**src/rtl/ql_ram_arbiter_if.sv**
```systemverilog
// Bus bundle between the CPU/video requesters, refresh tick, SDRAM controller and ql_ram_arbiter.
// slave = arbiter's view; master = environment (requesters + SDRAM controller) view.
interface ql_ram_arbiter_if #(
  parameter int AW = 24
);
  logic          cpu_req;
  logic          cpu_we;
  logic [1:0]    cpu_be;
  logic [AW-1:0] cpu_addr;
  logic [15:0]   cpu_wdata;
  logic [15:0]   cpu_rdata;
  logic          cpu_ack;
  logic          vid_req;
  logic [AW-1:0] vid_addr;
  logic [15:0]   vid_rdata;
  logic          vid_ack;
  logic          ref_req;
  logic          ram_req;
  logic          ram_we;
  logic [1:0]    ram_be;
  logic [AW-1:0] ram_addr;
  logic [15:0]   ram_wdata;
  logic          ram_refresh;
  logic [15:0]   ram_rdata;
  logic          ram_ready;
  logic [1:0]    owner;

  modport slave (
    input  cpu_req, cpu_we, cpu_be, cpu_addr, cpu_wdata,
    output cpu_rdata, cpu_ack,
    input  vid_req, vid_addr,
    output vid_rdata, vid_ack,
    input  ref_req,
    output ram_req, ram_we, ram_be, ram_addr, ram_wdata, ram_refresh,
    input  ram_rdata, ram_ready,
    output owner
  );

  modport master (
    output cpu_req, cpu_we, cpu_be, cpu_addr, cpu_wdata,
    input  cpu_rdata, cpu_ack,
    output vid_req, vid_addr,
    input  vid_rdata, vid_ack,
    output ref_req,
    input  ram_req, ram_we, ram_be, ram_addr, ram_wdata, ram_refresh,
    output ram_rdata, ram_ready,
    input  owner
  );
endinterface

```
**src/rtl/ql_ram_arbiter.sv**
```systemverilog
// Single-port SDRAM arbiter for CPU, video fetch and refresh; one transaction in flight.
// Optional CPU wait-cycle statistics counter enabled by defining QL_ARB_STATS_EN.
module ql_ram_arbiter #(
  parameter int AW           = 24,
  parameter int CPU_MAX_WAIT = 4,
  parameter int REF_MAX      = 3
) (
  input  logic            clk_sys,
  input  logic            reset_n,
  ql_ram_arbiter_if.slave bus,
  input  logic            stats_clr,
  output logic [15:0]     cpu_wait
);
  localparam int RCW = $clog2(REF_MAX + 1);
  localparam int SCW = $clog2(CPU_MAX_WAIT + 1);
  localparam logic [RCW-1:0] REF_FULL    = RCW'(REF_MAX);
  localparam logic [SCW-1:0] STREAK_FULL = SCW'(CPU_MAX_WAIT);
  localparam logic [1:0] OWN_NONE = 2'b00;
  localparam logic [1:0] OWN_CPU  = 2'b01;
  localparam logic [1:0] OWN_VID  = 2'b10;
  localparam logic [1:0] OWN_REF  = 2'b11;

  typedef enum logic [1:0] {IDLE, BUSY, DONE} state_t;

  state_t         state;
  logic [RCW-1:0] ref_cnt;
  logic [SCW-1:0] vid_streak;
  logic [1:0]     gnt;
  logic [AW-1:0]  gnt_addr;
  logic           gnt_cpu;
  logic           gnt_vid;
  logic           gnt_ref;

  function automatic logic [RCW-1:0] ref_sat_inc(input logic [RCW-1:0] v);
    return (v == REF_FULL) ? v : v + RCW'(1);
  endfunction

  function automatic logic [SCW-1:0] streak_sat_inc(input logic [SCW-1:0] v);
    return (v == STREAK_FULL) ? v : v + SCW'(1);
  endfunction

  // Urgent refresh beats everything; a starved CPU beats video; idle-time refresh is last.
  always_comb begin
    gnt = OWN_NONE;
    if (ref_cnt == REF_FULL)                             gnt = OWN_REF;
    else if (bus.cpu_req && (vid_streak == STREAK_FULL)) gnt = OWN_CPU;
    else if (bus.vid_req)                                gnt = OWN_VID;
    else if (bus.cpu_req)                                gnt = OWN_CPU;
    else if (ref_cnt != '0)                              gnt = OWN_REF;
  end

  assign gnt_cpu  = (state == IDLE) && (gnt == OWN_CPU);
  assign gnt_vid  = (state == IDLE) && (gnt == OWN_VID);
  assign gnt_ref  = (state == IDLE) && (gnt == OWN_REF);
  assign gnt_addr = (gnt == OWN_VID) ? bus.vid_addr : bus.cpu_addr;

  always_ff @(posedge clk_sys or negedge reset_n) begin
    if (!reset_n) begin
      ref_cnt    <= '0;
      vid_streak <= '0;
    end else begin
      if (bus.ref_req && !gnt_ref)      ref_cnt <= ref_sat_inc(ref_cnt);
      else if (!bus.ref_req && gnt_ref) ref_cnt <= ref_cnt - RCW'(1);
      if (!bus.cpu_req || gnt_cpu)      vid_streak <= '0;
      else if (gnt_vid)                 vid_streak <= streak_sat_inc(vid_streak);
    end
  end

  always_ff @(posedge clk_sys or negedge reset_n) begin
    if (!reset_n) begin
      state           <= IDLE;
      bus.ram_req     <= 1'b0;
      bus.ram_we      <= 1'b0;
      bus.ram_be      <= 2'b00;
      bus.ram_addr    <= '0;
      bus.ram_wdata   <= '0;
      bus.ram_refresh <= 1'b0;
      bus.owner       <= OWN_NONE;
      bus.cpu_ack     <= 1'b0;
      bus.vid_ack     <= 1'b0;
      bus.cpu_rdata   <= '0;
      bus.vid_rdata   <= '0;
    end else begin
      case (state)
        IDLE: begin
          if (gnt != OWN_NONE) begin
            state           <= BUSY;
            bus.ram_req     <= 1'b1;
            bus.owner       <= gnt;
            bus.ram_refresh <= (gnt == OWN_REF);
            bus.ram_we      <= (gnt == OWN_CPU) && bus.cpu_we;
            bus.ram_be      <= (gnt == OWN_CPU) ? bus.cpu_be : 2'b11;
            bus.ram_addr    <= gnt_addr;
            bus.ram_wdata   <= bus.cpu_wdata;
          end
        end
        BUSY: begin
          if (bus.ram_ready) begin
            state           <= DONE;
            bus.ram_req     <= 1'b0;
            bus.ram_refresh <= 1'b0;
            if (bus.owner == OWN_CPU) begin
              bus.cpu_ack   <= 1'b1;
              bus.cpu_rdata <= bus.ram_rdata;
            end
            if (bus.owner == OWN_VID) begin
              bus.vid_ack   <= 1'b1;
              bus.vid_rdata <= bus.ram_rdata;
            end
          end
        end
        DONE: begin
          state       <= IDLE;
          bus.owner   <= OWN_NONE;
          bus.cpu_ack <= 1'b0;
          bus.vid_ack <= 1'b0;
        end
        default: state <= IDLE;
      endcase
    end
  end

`ifdef QL_ARB_STATS_EN
  logic [15:0] cpu_wait_q;

  function automatic logic [15:0] sat_inc16(input logic [15:0] v);
    return (v == 16'hFFFF) ? v : v + 16'd1;
  endfunction

  always_ff @(posedge clk_sys or negedge reset_n) begin
    if (!reset_n)                        cpu_wait_q <= '0;
    else if (stats_clr)                  cpu_wait_q <= '0;
    else if (bus.cpu_req && !bus.cpu_ack) cpu_wait_q <= sat_inc16(cpu_wait_q);
  end

  assign cpu_wait = cpu_wait_q;
`else
  logic unused_stats_clr;
  assign unused_stats_clr = stats_clr;
  assign cpu_wait         = '0;
`endif

endmodule

```
**src/flat_wrapper.sv**
```systemverilog
// flat-port wrapper written by rule: the top's interface ports become plain ports
module ql_ram_arbiter_flat 
#(
  parameter int AW           = 24,
  parameter int CPU_MAX_WAIT = 4,
  parameter int REF_MAX      = 3
)
  (clk_sys, reset_n, stats_clr, cpu_wait, bus_cpu_req, bus_cpu_we, bus_cpu_be, bus_cpu_addr, bus_cpu_wdata, bus_cpu_rdata, bus_cpu_ack, bus_vid_req, bus_vid_addr, bus_vid_rdata, bus_vid_ack, bus_ref_req, bus_ram_req, bus_ram_we, bus_ram_be, bus_ram_addr, bus_ram_wdata, bus_ram_refresh, bus_ram_rdata, bus_ram_ready, bus_owner);
  ql_ram_arbiter_if #(.AW(AW)) bus_i ();
  input  logic clk_sys;
  input  logic reset_n;
  input  logic stats_clr;
  output logic [15:0] cpu_wait;
  input wire logic [$bits(bus_i.cpu_req)-1:0] bus_cpu_req;
  input wire logic [$bits(bus_i.cpu_we)-1:0] bus_cpu_we;
  input wire logic [$bits(bus_i.cpu_be)-1:0] bus_cpu_be;
  input wire logic [$bits(bus_i.cpu_addr)-1:0] bus_cpu_addr;
  input wire logic [$bits(bus_i.cpu_wdata)-1:0] bus_cpu_wdata;
  output wire logic [$bits(bus_i.cpu_rdata)-1:0] bus_cpu_rdata;
  output wire logic [$bits(bus_i.cpu_ack)-1:0] bus_cpu_ack;
  input wire logic [$bits(bus_i.vid_req)-1:0] bus_vid_req;
  input wire logic [$bits(bus_i.vid_addr)-1:0] bus_vid_addr;
  output wire logic [$bits(bus_i.vid_rdata)-1:0] bus_vid_rdata;
  output wire logic [$bits(bus_i.vid_ack)-1:0] bus_vid_ack;
  input wire logic [$bits(bus_i.ref_req)-1:0] bus_ref_req;
  output wire logic [$bits(bus_i.ram_req)-1:0] bus_ram_req;
  output wire logic [$bits(bus_i.ram_we)-1:0] bus_ram_we;
  output wire logic [$bits(bus_i.ram_be)-1:0] bus_ram_be;
  output wire logic [$bits(bus_i.ram_addr)-1:0] bus_ram_addr;
  output wire logic [$bits(bus_i.ram_wdata)-1:0] bus_ram_wdata;
  output wire logic [$bits(bus_i.ram_refresh)-1:0] bus_ram_refresh;
  input wire logic [$bits(bus_i.ram_rdata)-1:0] bus_ram_rdata;
  input wire logic [$bits(bus_i.ram_ready)-1:0] bus_ram_ready;
  output wire logic [$bits(bus_i.owner)-1:0] bus_owner;
  assign bus_i.cpu_req = bus_cpu_req;
  assign bus_i.cpu_we = bus_cpu_we;
  assign bus_i.cpu_be = bus_cpu_be;
  assign bus_i.cpu_addr = bus_cpu_addr;
  assign bus_i.cpu_wdata = bus_cpu_wdata;
  assign bus_cpu_rdata = bus_i.cpu_rdata;
  assign bus_cpu_ack = bus_i.cpu_ack;
  assign bus_i.vid_req = bus_vid_req;
  assign bus_i.vid_addr = bus_vid_addr;
  assign bus_vid_rdata = bus_i.vid_rdata;
  assign bus_vid_ack = bus_i.vid_ack;
  assign bus_i.ref_req = bus_ref_req;
  assign bus_ram_req = bus_i.ram_req;
  assign bus_ram_we = bus_i.ram_we;
  assign bus_ram_be = bus_i.ram_be;
  assign bus_ram_addr = bus_i.ram_addr;
  assign bus_ram_wdata = bus_i.ram_wdata;
  assign bus_ram_refresh = bus_i.ram_refresh;
  assign bus_i.ram_rdata = bus_ram_rdata;
  assign bus_i.ram_ready = bus_ram_ready;
  assign bus_owner = bus_i.owner;
  ql_ram_arbiter #(.AW(AW), .CPU_MAX_WAIT(CPU_MAX_WAIT), .REF_MAX(REF_MAX)) u_core (.clk_sys(clk_sys), .reset_n(reset_n), .bus(bus_i), .stats_clr(stats_clr), .cpu_wait(cpu_wait));
endmodule
```
**config.mk**
```make
export PLATFORM = ihp-sg13g2
export DESIGN_NAME = ql_ram_arbiter_flat
export DESIGN_NICKNAME = d
export VERILOG_FILES = /design/src/rtl/ql_ram_arbiter_if.sv /design/src/rtl/ql_ram_arbiter.sv /design/src/flat_wrapper.sv
export SDC_FILE = /design/constraint.sdc
export NUM_CORES = 1
export LEC_CHECK = 0
export BUFFER_PORTS_ARGS = -buffer_cell sg13g2_buf_2
export CAP_MARGIN = 25
export CORE_MARGIN = 22
export CORE_UTILIZATION = 48
export CTS_CLUSTER_SIZE = 6
export DETAILED_ROUTE_END_ITERATION = 10
export MAX_ROUTING_LAYER = Metal4
export PLACE_DENSITY_LB_ADDON = 0.08
export SYNTH_ARGS = -nofsm -noshare
export SYNTH_HDL_FRONTEND = slang
export SYNTH_SLANG_ARGS = --single-unit
```
**constraint.sdc**
```tcl
create_clock -name clk_sys -period 1.6 [get_ports clk_sys]
set_input_delay 0.32 -clock clk_sys [delete_from_list [all_inputs] [get_ports clk_sys]]
set_output_delay 0.32 -clock clk_sys [all_outputs]
set_load 0.02 [all_outputs]
```
==> qor.yml, run 1 <==
synthesis:
  syn_area_um2: 7030
  ys_seq_elements: 88
  synth_warnings: 1
  syn_area_per_cell_um2: 20.4
  synthDistinctLibCells: 25
  seq_area_frac_synth_pct: 61.3
  syn_inst: 345
pwr:
  p_total_mw: 9.00
  leakage_nw: 375
  power.density_nw_per_um2: 982
  ir_drop_mv: 20.4
grt:
  antenna_found_initial: 0
  grt_max_degree: 17
  grt.total_usage_pct: 11.5
  first_global_vias: 3455
  gr-total-overflow: 0
  grt_pass1_wl_um: 24300
worst_setup_path:
  startpoint_type: "flip-flop"
  path_class: "flip-flop to flip-flop"
  reg2reg_setup_slack_ns: 0.33
  cp_data_arrival_time_ns: 1.47
  end_kind: "flip-flop"
  required_ns: 1.80
  r2r_end: "u_core.bus.ram_addr[9]"
  crit_fanout: 8
  reg2regPathDepth: 6
  r2r_start: "u_core.ref_cnt[1]"
layout:
  antennaDiodeCount: 0
  nets: 649
  post-route-util_pct: 64.7
  drive_gt1_share_pct: 35.0
  syn2layout_area_growth_pct: 30.3
status:
  violations: "max-fanout violations"
  status: "complete, but fails checks"
drt:
  vias_per_cell: 5.48
  first_pass_iters: 4
  routed_wl_um: 16300
  ant_nets: 0
  vias: 3095
  drc: 0
  drtIter0Drc: 115
  wl_per_cell_um: 28.8
floorplanning:
  start_util_pct: 49.6
  n_tap_cell: 0
  pin_count: 187
  num_rows: 31
  coreArea_um2: 14200
  die_area_um2: 27200
  die_x_um: 165
  die_y_um: 165
timing:
  maxSlewHeadroom_pct: 90.5
  hold_violations: 0
  setup_ws_ns: 0.331
  setup_violations: 0
  post-route-period-util_pct: 79.3
  setup_tns_ns: 0
  fmaxAchievable_ghz: 0.788
  skew_ns: 0.00514
  drv_slew: 0
  drv_fanout: 1
  tightestPinTransition_ns: 0.239
  rsz0062_at_grt: "no"
  period_minus_slack_ns: 1.27
clocking:
  cts_max_level: 4
  cts_tree: "built"
  cts_setup_buffers: 0
  cts_hold_buf: 0
  cts-root-buf: "buf_4"
  cts_buffer_depth: 2
  cts_sinks: 88
  clock_latency_ns: 0.34
  cts.clk_slew.worst_paths_ns: 0.03
  cts_buffers: 17
  cts_resized: 0
min_path:
  hold_class: "input pin to flip-flop"
  min_from: "bus_ram_ready"
  holdPathStages: 2
  holdPathEnd: "u_core.state[0]"
placed_design:
  port_buffers: 169
  dpl.hpwl_um: 13500
  place_congestion: 0.702
  pre_cts_ws_ns: 0.115
job:
  drv_cap: 0
Yosys cell counts:
cell type,number,area [µm²]
a21o_1,3,38.1
a21oi_1,28,254
a221oi_1,3,43.5
a22oi_1,30,325
and2_1,4,36.3
buf_1,22,160
buf_2,7,63.5
buf_4,2,29.0
buf_8,2,47.2
dfrbpq_1,88,4310
inv_1,34,185
mux2_1,49,889
nand2_1,12,87.1
nand2b_1,29,263
nand3_1,2,18.1
nand3b_1,2,25.4
nand4_1,1,10.9
nor2_1,9,65.3
nor2b_1,2,18.1
nor3_2,2,32.7
nor4_1,1,10.9
o21ai_1,10,90.7
or2_1,1,9.07
or3_1,1,12.7
tielo,1,7.26
flip-flops by register name, indices dropped and copies added, names as in the netlist:
signal,count
u_core.bus.ram_req,1
u_core.bus.vid_rdata,16
u_core.bus.ram_refresh,1
u_core.ref_cnt,2
u_core.bus.ram_addr,24
u_core.vid_streak,3
u_core.state,2
u_core.bus.ram_we,1
u_core.bus.owner,2
u_core.bus.cpu_ack,1
u_core.bus.ram_wdata,16
u_core.bus.cpu_rdata,16
u_core.bus.ram_be,2
u_core.bus.vid_ack,1
metal layers:
layer / global-route usage, % / share of wire (%) / wire [µm] / vias to the layer above
Metal1: - / - / - / 1656
Metal2: 20.7 / 53 / 8580 / 1405
Metal3: 13.1 / 45 / 7360 / 34
Metal4: 0.170 / 2.0 / 324 / 0
Metal5: - / 0 / 0 / -
cell usage in the layout, fill, tap and decap left out, drive strengths merged, types with 2 or more instances in the layout:
| master | Yosys | final |
|---|---|---|
| a22oi | 30 | 30 |
| nor2 | 9 | 9 |
| nand2 | 12 | 12 |
| nor3 | 2 | 2 |
| dfrbpq | 88 | 88 |
| buf | 33 | 230 |
| a21o | 3 | 3 |
| mux2 | 49 | 49 |
| tielo | 1 | 16 |
| nand3 | 2 | 2 |
| o21ai | 10 | 10 |
| nand2b | 29 | 29 |
| nor2b | 2 | 2 |
| inv | 34 | 42 |
| and2 | 4 | 4 |
| a221oi | 3 | 3 |
| nand3b | 2 | 2 |
| a21oi | 28 | 28 |
report_power, final:
part | internal (mW) | switching, mW | total, mW
Clock | 0.769 | 0.549 | 1.32
Combinational | 1.37 | 1.61 | 2.98
Sequential | 4.36 | 0.344 | 4.71
critical path, stage by stage, from the launching register on:
cell and delay [ns]:
dfrbpq_1 0.24, nor4_1 0.22, nand2b_1 0.23, buf_1 0.14, buf_1 0.16, a21oi_1 0.06
a22oi_1 0.08
worst max path at each step:
stage	startpoint	to	slack, ns	depth (start not counted)
2_1_floorplan	bus_ram_ready	u_core.bus.cpu_rdata[10]	0.39	4
3_3_place_gp	bus_cpu_req	u_core.bus.ram_addr[10]	0.16	7
3_5_place_dp	bus_cpu_req	u_core.bus.ram_addr[9]	0.11	7
4_1_cts	u_core.state[0]	u_core.bus.vid_rdata[8]	0.32	4
5_1_grt	u_core.ref_cnt[1]	u_core.bus.ram_addr[9]	0.15	6
6_report	u_core.ref_cnt[1]	u_core.bus.ram_addr[9]	0.33	6
logic make-up after synthesis:
kind of cell	synth area share [%]
buffers and inverters	6.89
other	0.103
flip-flops	61.3
AND/OR/NAND/NOR	8.38
AO/OA/AOI/OAI	10.7
multiplexers	12.6
through the flow:
step,instances,hold slack [ns],instance area (µm²)
final,565,0.140,9160
after global routing,565,0.121,9160
after CTS,565,0.128,9160
after detailed placement,540,0.288,8730
after global placement,540,0.281,8730
after floorplan,360,0.306,7140
cell type report:
type	instances	area [µm²]
Fill cell	704	5010
Sequential cell	88	4310
Multi-Input combinational cell	189	2230
Timing Repair Buffer	213	1890
Clock buffer	17	392
Inverter	34	185
Tie cell	16	116
Clock inverter	8	43.5
No activity file was read; power rests on OpenSTA's default activity.
==> inputs of run 2 (changes only) <==
- ABC_AREA: unset -> 1
- CORE_UTILIZATION: 48 -> 49
- clock period: 1.6 -> 1.2 ns (I/O delays scaled with it)
==> run 2 against run 1 <==
The run still ends with max-fanout violations unresolved; synthesized cell count up 17%; register-to-register slack worse by 0.22 ns; sequential share of layout area fell by 1.2 points; clock skew is 0.00084 ns lower; combinational power is 42% higher; utilization grew 1.7 points; die area hardly changed; setup slack got worse by 0.22 ns; routed wire length increased by 0.44%; fmax rose by 17%; critical path type unchanged; largest cell class unchanged; largest power group unchanged.
==> qor.yml, run 2 <==
status:
  status: "complete, but fails checks"
  violations: "max-fanout violations"
drt:
  routed-wl-metal4_um: 130  # -60%
  drc: 0  # unchanged
  routed-wl-metal3_um: 7270  # -1.3%
  vias: 3266  # +5.5%
  vias_per_cell: 5.22  # -4.8%
  ant_nets: 0  # unchanged
  drtIter0Drc: 130  # +13%
  wl_metal2_um: 8940  # +4.2%
  top_layer: "Metal4"
  routed_wl_um: 16300  # +0.44%
  first_pass_iters: 4  # unchanged
  wl_per_cell_um: 26.1  # -9.3%
timing:
  maxSlewHeadroom_pct: 91.0  # +0.49 points
  tightestPinTransition_ns: 0.227  # -0.0122 ns
  drv_fanout: 1  # unchanged
  hold_violations: 0  # unchanged
  setup_ws_ns: 0.115  # -0.216 ns
  drv_slew: 0  # unchanged
  post-route-period-util_pct: 90.4  # +11 points
  fmaxAchievable_ghz: 0.922  # +17%
  rsz0062_at_grt: "no"
  setup_violations: 0  # unchanged
  period_minus_slack_ns: 1.08  # -0.184 ns
  skew_ns: 0.00430  # -0.000836 ns
  setup_tns_ns: 0  # unchanged
floorplanning:
  pin_count: 187  # unchanged
  coreArea_um2: 14200  # unchanged
  start_util_pct: 50.7  # +1.1 points
  num_rows: 31  # unchanged
  die_x_um: 165  # about the same
  die_y_um: 165  # about the same
  n_tap_cell: 0  # unchanged
  die_area_um2: 27300  # about the same
clocking:
  cts_setup_buffers: 0  # unchanged
  cts-root-buf: "buf_4"
  cts_buffer_depth: 2  # unchanged
  cts_sinks: 88  # unchanged
  cts_tree: "built"
  cts_buffers: 17  # unchanged
  clock_latency_ns: 0.33  # about the same
  cts_max_level: 4  # unchanged
  cts.clk_slew.worst_paths_ns: 0.03  # about the same
min_path:
  hold_class: "input pin to flip-flop"
  holdPathStages: 2  # unchanged
grt:
  first_global_vias: 3478  # +0.67%
  grt_max_degree: 17  # unchanged
  antenna_found_initial: 0  # unchanged
  gr-total-overflow: 0  # unchanged
  grt_pass1_wl_um: 23900  # -1.6%
  grt.total_usage_pct: 11.2  # -0.28 points
synthesis:
  synth_area_leaders: "dfrbpq_1 60%, o21ai_1 7.1%, nand2_1 4.6%, a21oi_1 4.5%, mux2_1 4.0%"
  synthDistinctLibCells: 24  # -4.0%
  synth_most_common_cell: "dfrbpq_1"
  synth_top_area_share_pct: 60.0  # -1.3 points
  ys_seq_elements: 88  # unchanged
  synthTopCellsByCount: "88 x dfrbpq_1, 56 x o21ai_1, 46 x nand2_1"
  syn_inst: 402  # +17%
  seq_area_frac_synth_pct: 60.0  # -1.3 points
  ys.flop_type: "dfrbpq_1"
  syn_area_um2: 7190  # +2.2%
  syn_area_per_cell_um2: 17.9  # -12%
  synth_warnings: 1  # unchanged
  post-synth-top-area-cell: "dfrbpq_1"
pwr:
  power_frac_comb_pct: 34.3  # +1.2 points
  power.density_nw_per_um2: 1320  # +34%
  internal_power_mw: 8.78  # +35%
  ir_drop_mv: 22.0  # +8.0%
  leakage_nw: 360  # -4.1%
  p_sw_share_pct: 28.9  # +1.2 points
  pwr-share-seq_pct: 51.4  # -0.9 points
  p_switching_mw: 3.58  # +43%
  p_clk_share_pct: 14.3  # -0.3 points
layout:
  seq_area_um2: 4310  # unchanged
  nets: 710  # +9.4%
  post-route-util_pct: 66.3  # +1.7 points
  fin_area_um2: 9400  # +2.6%
  syn2layout_area_growth_pct: 30.8
  final_cell_mix: "179 x buf_2, 88 x dfrbpq_1, 56 x o21ai_1"
  multi_input_area_um2: 2200  # -1.2%
  drive_gt1_share_pct: 35.9  # +0.90 points
  regMostFlops: "u_core.bus.ram_addr"
  layout_commonest_cell: "buf_2"
  antennaDiodeCount: 0  # unchanged
  largest_reg_flops: 24  # unchanged
  fillers: 737  # +4.7%
placed_design:
  pre_cts_ws_ns: 0.0211  # -0.0936 ns
  place_congestion: 0.730  # +3.9%
  dpl.hpwl_um: 13500  # about the same
  postPlaceCellArea_um2: 8960  # +2.7%
  port_buffers: 169  # unchanged
job:
  drv_cap: 0  # unchanged
worst_setup_path:
  path_cells: "nand2_1 > nor2b_2 > inv_2 > nor2_2 > buf_1 > buf_2 > nor2_1 > a21oi_1"
  cp_num_buf_inv: 3  # +1
  slowest_delay_ns: 0.22  # -0.02 ns
  path_class: "flip-flop to flip-flop"
  crit_slowest_cell: "dfrbpq_1"
  reg2regPathDepth: 8  # +2
  path_depth: 8  # +2
  startpoint_type: "flip-flop"
  cp_top_family: "buffers and inverters"
  crit_fanout: 8  # unchanged
  required_ns: 1.41  # -0.39 ns
  cp_data_arrival_time_ns: 1.29  # -0.18 ns
  end_kind: "flip-flop"
-- run 2: repair_timing --
| item | CTS | global route |
|---|---|---|
| hold buffers | 0 | 0 |
| endpoints found under the setup margin | 0 | 1 |
| gates resized for setup | 0 | 1 |
-- run 2: worst reg2reg max path, stage delays in order (launching register included) --
cell      delay [ns]
dfrbpq_1        0.22
nand2_1         0.10
nor2b_2         0.07
inv_2           0.08
nor2_2          0.07
buf_1           0.15
buf_2           0.16
nor2_1          0.05
a21oi_1         0.06
-- run 2: power groups by stage --
stage	Sequential, mW	Combinational, mW	Clock (mW)
after floorplan	7.07	1.81	0
after global placement	6.35	4.20	0
after detailed placement	6.40	4.28	0
after CTS	6.37	4.31	1.81
after global routing	6.47	4.65	1.92
final	6.36	4.24	1.77
-- run 2: area by class of cell --
class,instances,share of cell area [%]
Sequential cell,88,45.9
Clock inverter,8,0.463
Tie cell,16,1.24
Clock buffer,17,4.17
Inverter,38,2.35
Timing Repair Buffer,219,22.5
Multi-Input combinational cell,240,23.4
-- run 2: final timing paths --
check                                   startpoint                  endpoint  slack (ns)
max                                u_core.state[0]   u_core.bus.vid_rdata[3]        0.12
min                                  bus_ram_ready           u_core.state[0]        0.06
max in group asynchronous                  reset_n   u_core.bus.ram_wdata[2]        0.65
min reg2reg                u_core.bus.ram_addr[17]   u_core.bus.ram_addr[17]        0.29
min in group asynchronous                  reset_n  u_core.bus.ram_wdata[14]        0.17
max reg2reg                        u_core.state[0]   u_core.bus.vid_rdata[3]        0.12
-- run 2: stage by stage --
step	hold WS [ns]	std cells	total power, mW
6_report	0.0554	626	12.4
5_1_grt	0.0333	626	13.0
4_1_cts	0.0412	626	12.5
3_5_place_dp	0.280	601	10.7
3_3_place_gp	0.277	601	10.6
2_1_floorplan	0.285	417	8.88
-- run 2: kinds of logic (layout without fill, tap and decap cells) --
| family | after synthesis | after routing | share of synthesized area (%) |
|---|---|---|---|
| DFF | 88 | 88 | 60.0 |
| muxes | 16 | 16 | 4.04 |
| other | 1 | 16 | 0.101 |
| and+or+nand+nor | 128 | 128 | 14.3 |
| buffers and inverters | 73 | 282 | 9.34 |
| xor gates and xnor gates | 1 | 1 | 0.202 |
| AOI/OAI and AO/OA | 95 | 95 | 12.1 |
-- run 2: layer usage --
metal | track usage (%) | up-vias
Metal2 | 20.4 | 1452
Metal1 | - | 1783
Metal5 | - | -
Metal4 | 0 | 0
Metal3 | 12.7 | 31
==> inputs of run 3 (changes only) <==
- BUFFER_PORTS_ARGS: -buffer_cell sg13g2_buf_2 -> -buffer_cell sg13g2_buf_1
- CORE_ASPECT_RATIO: unset -> 1.75
==> run 3 against run 2 <==
The run still ends with max-fanout violations unresolved; via count shrank 1.7%; sequential power is essentially flat; power grew 5.5%; global-route usage grew 0.11 points; sequential cell count is the same; clock power grew 64%; die area grew 1.5%; sequential share of layout area shrank 0.13 points; final cell count grew 0.80%; combinational power shrank 11%; clock skew grew 0.0023 ns; fmax shrank 2.4%; critical endpoint is now u_core.bus.ram_wdata[4].
==> qor.yml, run 3 (synthesized netlist as in run 2, its figures left out) <==
placed_design:
  place_congestion: 0.740  # +1.4%
  port_buffers: 169  # unchanged
  pre_cts_ws_ns: -0.0488  # -0.0699 ns
  dpl.hpwl_um: 13500  # +0.14%
  postPlaceCellArea_um2: 8600  # -4.0%
timing:
  setup_ws_ns: 0.0889  # -0.0264 ns
  fmaxAchievable_ghz: 0.900  # -2.4%
  setup_tns_ns: 0  # unchanged
  whs_ns: 0.118  # +0.0623 ns
  period_minus_slack_ns: 1.11  # +0.0264 ns
  maxSlewHeadroom_pct: 90.8  # -0.12 points
  skew_ns: 0.00655  # +0.00225 ns
  rsz0062_at_grt: "no"
  drv_fanout: 1  # unchanged
  hold_violations: 0  # unchanged
  setup_violations: 0  # unchanged
  tightestPinTransition_ns: 0.230  # +0.00301 ns
  post-route-period-util_pct: 92.6  # +2.2 points
  drv_slew: 0  # unchanged
clocking:
  cts_max_level: 4  # unchanged
  cts_buffers: 17  # unchanged
  cts_tree: "built"
  clock_latency_ns: 0.30  # -0.03 ns
  cts_buffer_depth: 2  # unchanged
  cts_hold_buf: 0  # unchanged
  cts-root-buf: "buf_8"
  cts_sinks: 88  # unchanged
  cts.clk_slew.worst_paths_ns: 0.03  # about the same
floorplanning:
  die_y_um: 204  # +24%
  die_area_um2: 27700  # +1.5%
  num_rows: 42  # +35%
  start_util_pct: 49.7  # -1.1 points
  die_x_um: 136  # -18%
  coreArea_um2: 14500  # +2.2%
  pin_count: 187  # unchanged
  n_tap_cell: 0  # unchanged
pwr:
  leakage_nw: 375  # +4.3%
  power.density_nw_per_um2: 1380  # +5.2%
  internal_power_mw: 9.38  # +6.8%
  p_sw_share_pct: 28.1  # -0.86 points
  power_frac_comb_pct: 29.1  # -5.2 points
  p_clk_share_pct: 22.2  # +7.9 points
  pwr-share-seq_pct: 48.7  # -2.7 points
  p_total_mw: 13.0  # +5.5%
  p_switching_mw: 3.66  # +2.4%
  ir_drop_mv: 8.58  # -61%
drt:
  vias_per_cell: 5.09  # -2.5%
  routed_wl_um: 16100  # -1.6%
  wl_per_cell_um: 25.5  # -2.4%
  first_pass_iters: 4  # unchanged
  ant_nets: 0  # unchanged
  drtIter0Drc: 130  # unchanged
  vias: 3210  # -1.7%
  drc: 0  # unchanged
worst_setup_path:
  startpoint_type: "flip-flop"
  path_class: "flip-flop to flip-flop"
  crit_fanout: 8  # unchanged
  end_kind: "flip-flop"
  required_ns: 1.37  # -0.04 ns
  cp_data_arrival_time_ns: 1.28  # about the same
layout:
  drive_gt1_share_pct: 8.87  # -27 points
  regMostFlops: "u_core.bus.ram_addr"
  fin_area_um2: 9430  # +0.29%
  final_cell_mix: "198 x buf_1, 88 x dfrbpq_1, 56 x o21ai_1"
  largest_reg_flops: 24  # unchanged
  nets: 715  # +0.70%
  layout_commonest_cell: "buf_1"
  antennaDiodeCount: 0  # unchanged
  syn2layout_area_growth_pct: 31.1
grt:
  grt_pass1_wl_um: 24100  # +0.87%
  gr-total-overflow: 0  # unchanged
  first_global_vias: 3489  # +0.32%
  grt.total_usage_pct: 11.3  # +0.11 points
  grt_max_degree: 17  # unchanged
  antenna_found_initial: 0  # unchanged
min_path:
  hold_class: "input pin to flip-flop"
job:
  drv_cap: 0  # unchanged
status:
  violations: "max-fanout violations"
  status: "complete, but fails checks"
run 3: cell types whose count changed in the layout (fill, tap and decap cells not counted):
cell and change:
buf_1 +173, buf_16 +16, buf_2 -164, buf_4 -1, buf_8 -19, nand2_1 +1
nand2_2 -1
run 3: final cells by class:
cell class / instances / area [µm²]
clock inverter: 8 / 43.5
clock buffer: 17 / 749
inverter: 38 / 221
timing repair buffer: 224 / 1790
multi-input combinational: 240 / 2200
sequential: 88 / 4310
tie: 16 / 116
fill: 751 / 5050
run 3: what timing repair did:
action,4_1_cts,5_1_grt
setup buffers,0,2
setup endpoints to repair,0,20
gates resized for setup,0,1
run 3: power by group through the flow:
stage | registers (mW) | logic (mW) | clock network, mW
6_report | 6.35 | 3.79 | 2.90
5_1_grt | 6.47 | 4.21 | 3.04
4_1_cts | 6.37 | 3.83 | 2.95
3_5_place_dp | 6.39 | 3.82 | 0
3_3_place_gp | 6.37 | 3.73 | 0
2_1_floorplan | 7.07 | 1.81 | 0
run 3: metrics by stage:
step / instances / utilization [%]
floorplan: 417 / -
global placement: 604 / 59.4
detailed placement: 604 / 59.4
CTS: 629 / 64.9
global route: 631 / 65.1
finish: 631 / 65.1
run 3: worst paths after layout:
path	from	to	slack, ns	cells past startpoint
worst max register to register	u_core.ref_cnt[0]	u_core.bus.ram_wdata[4]	0.09	9
min in group asynchronous	reset_n	u_core.bus.vid_rdata[11]	0.28	2
worst min register to register	u_core.bus.ram_addr[0]	u_core.bus.ram_addr[0]	0.29	2
max in group asynchronous	reset_n	u_core.bus.ram_wdata[2]	0.55	3
worst min-delay path	bus_ram_rdata[15]	u_core.bus.cpu_rdata[15]	0.12	3
worst max-delay path	u_core.ref_cnt[0]	u_core.bus.ram_wdata[4]	0.09	9
run 3: routing by layer:
| metal | vias to the layer above | global-route usage [%] | share of wire (%) | routed length (µm) |
|---|---|---|---|---|
| Metal4 | 0 | 0.186 | 0.98 | 157 |
| Metal5 | - | - | 0 | 0 |
| Metal3 | 21 | 12.7 | 45 | 7170 |
| Metal2 | 1392 | 20.6 | 54 | 8750 |
| Metal1 | 1797 | - | - | - |
run 3: critical path, cell delays in order (launching register included):
cell and delay [ns]:
dfrbpq_1 0.21, nor2_2 0.07, nand2_1 0.06, inv_1 0.05, nand2_2 0.04, inv_2 0.03
nor2_2 0.12, buf_8 0.12, buf_4 0.12, mux2_1 0.17
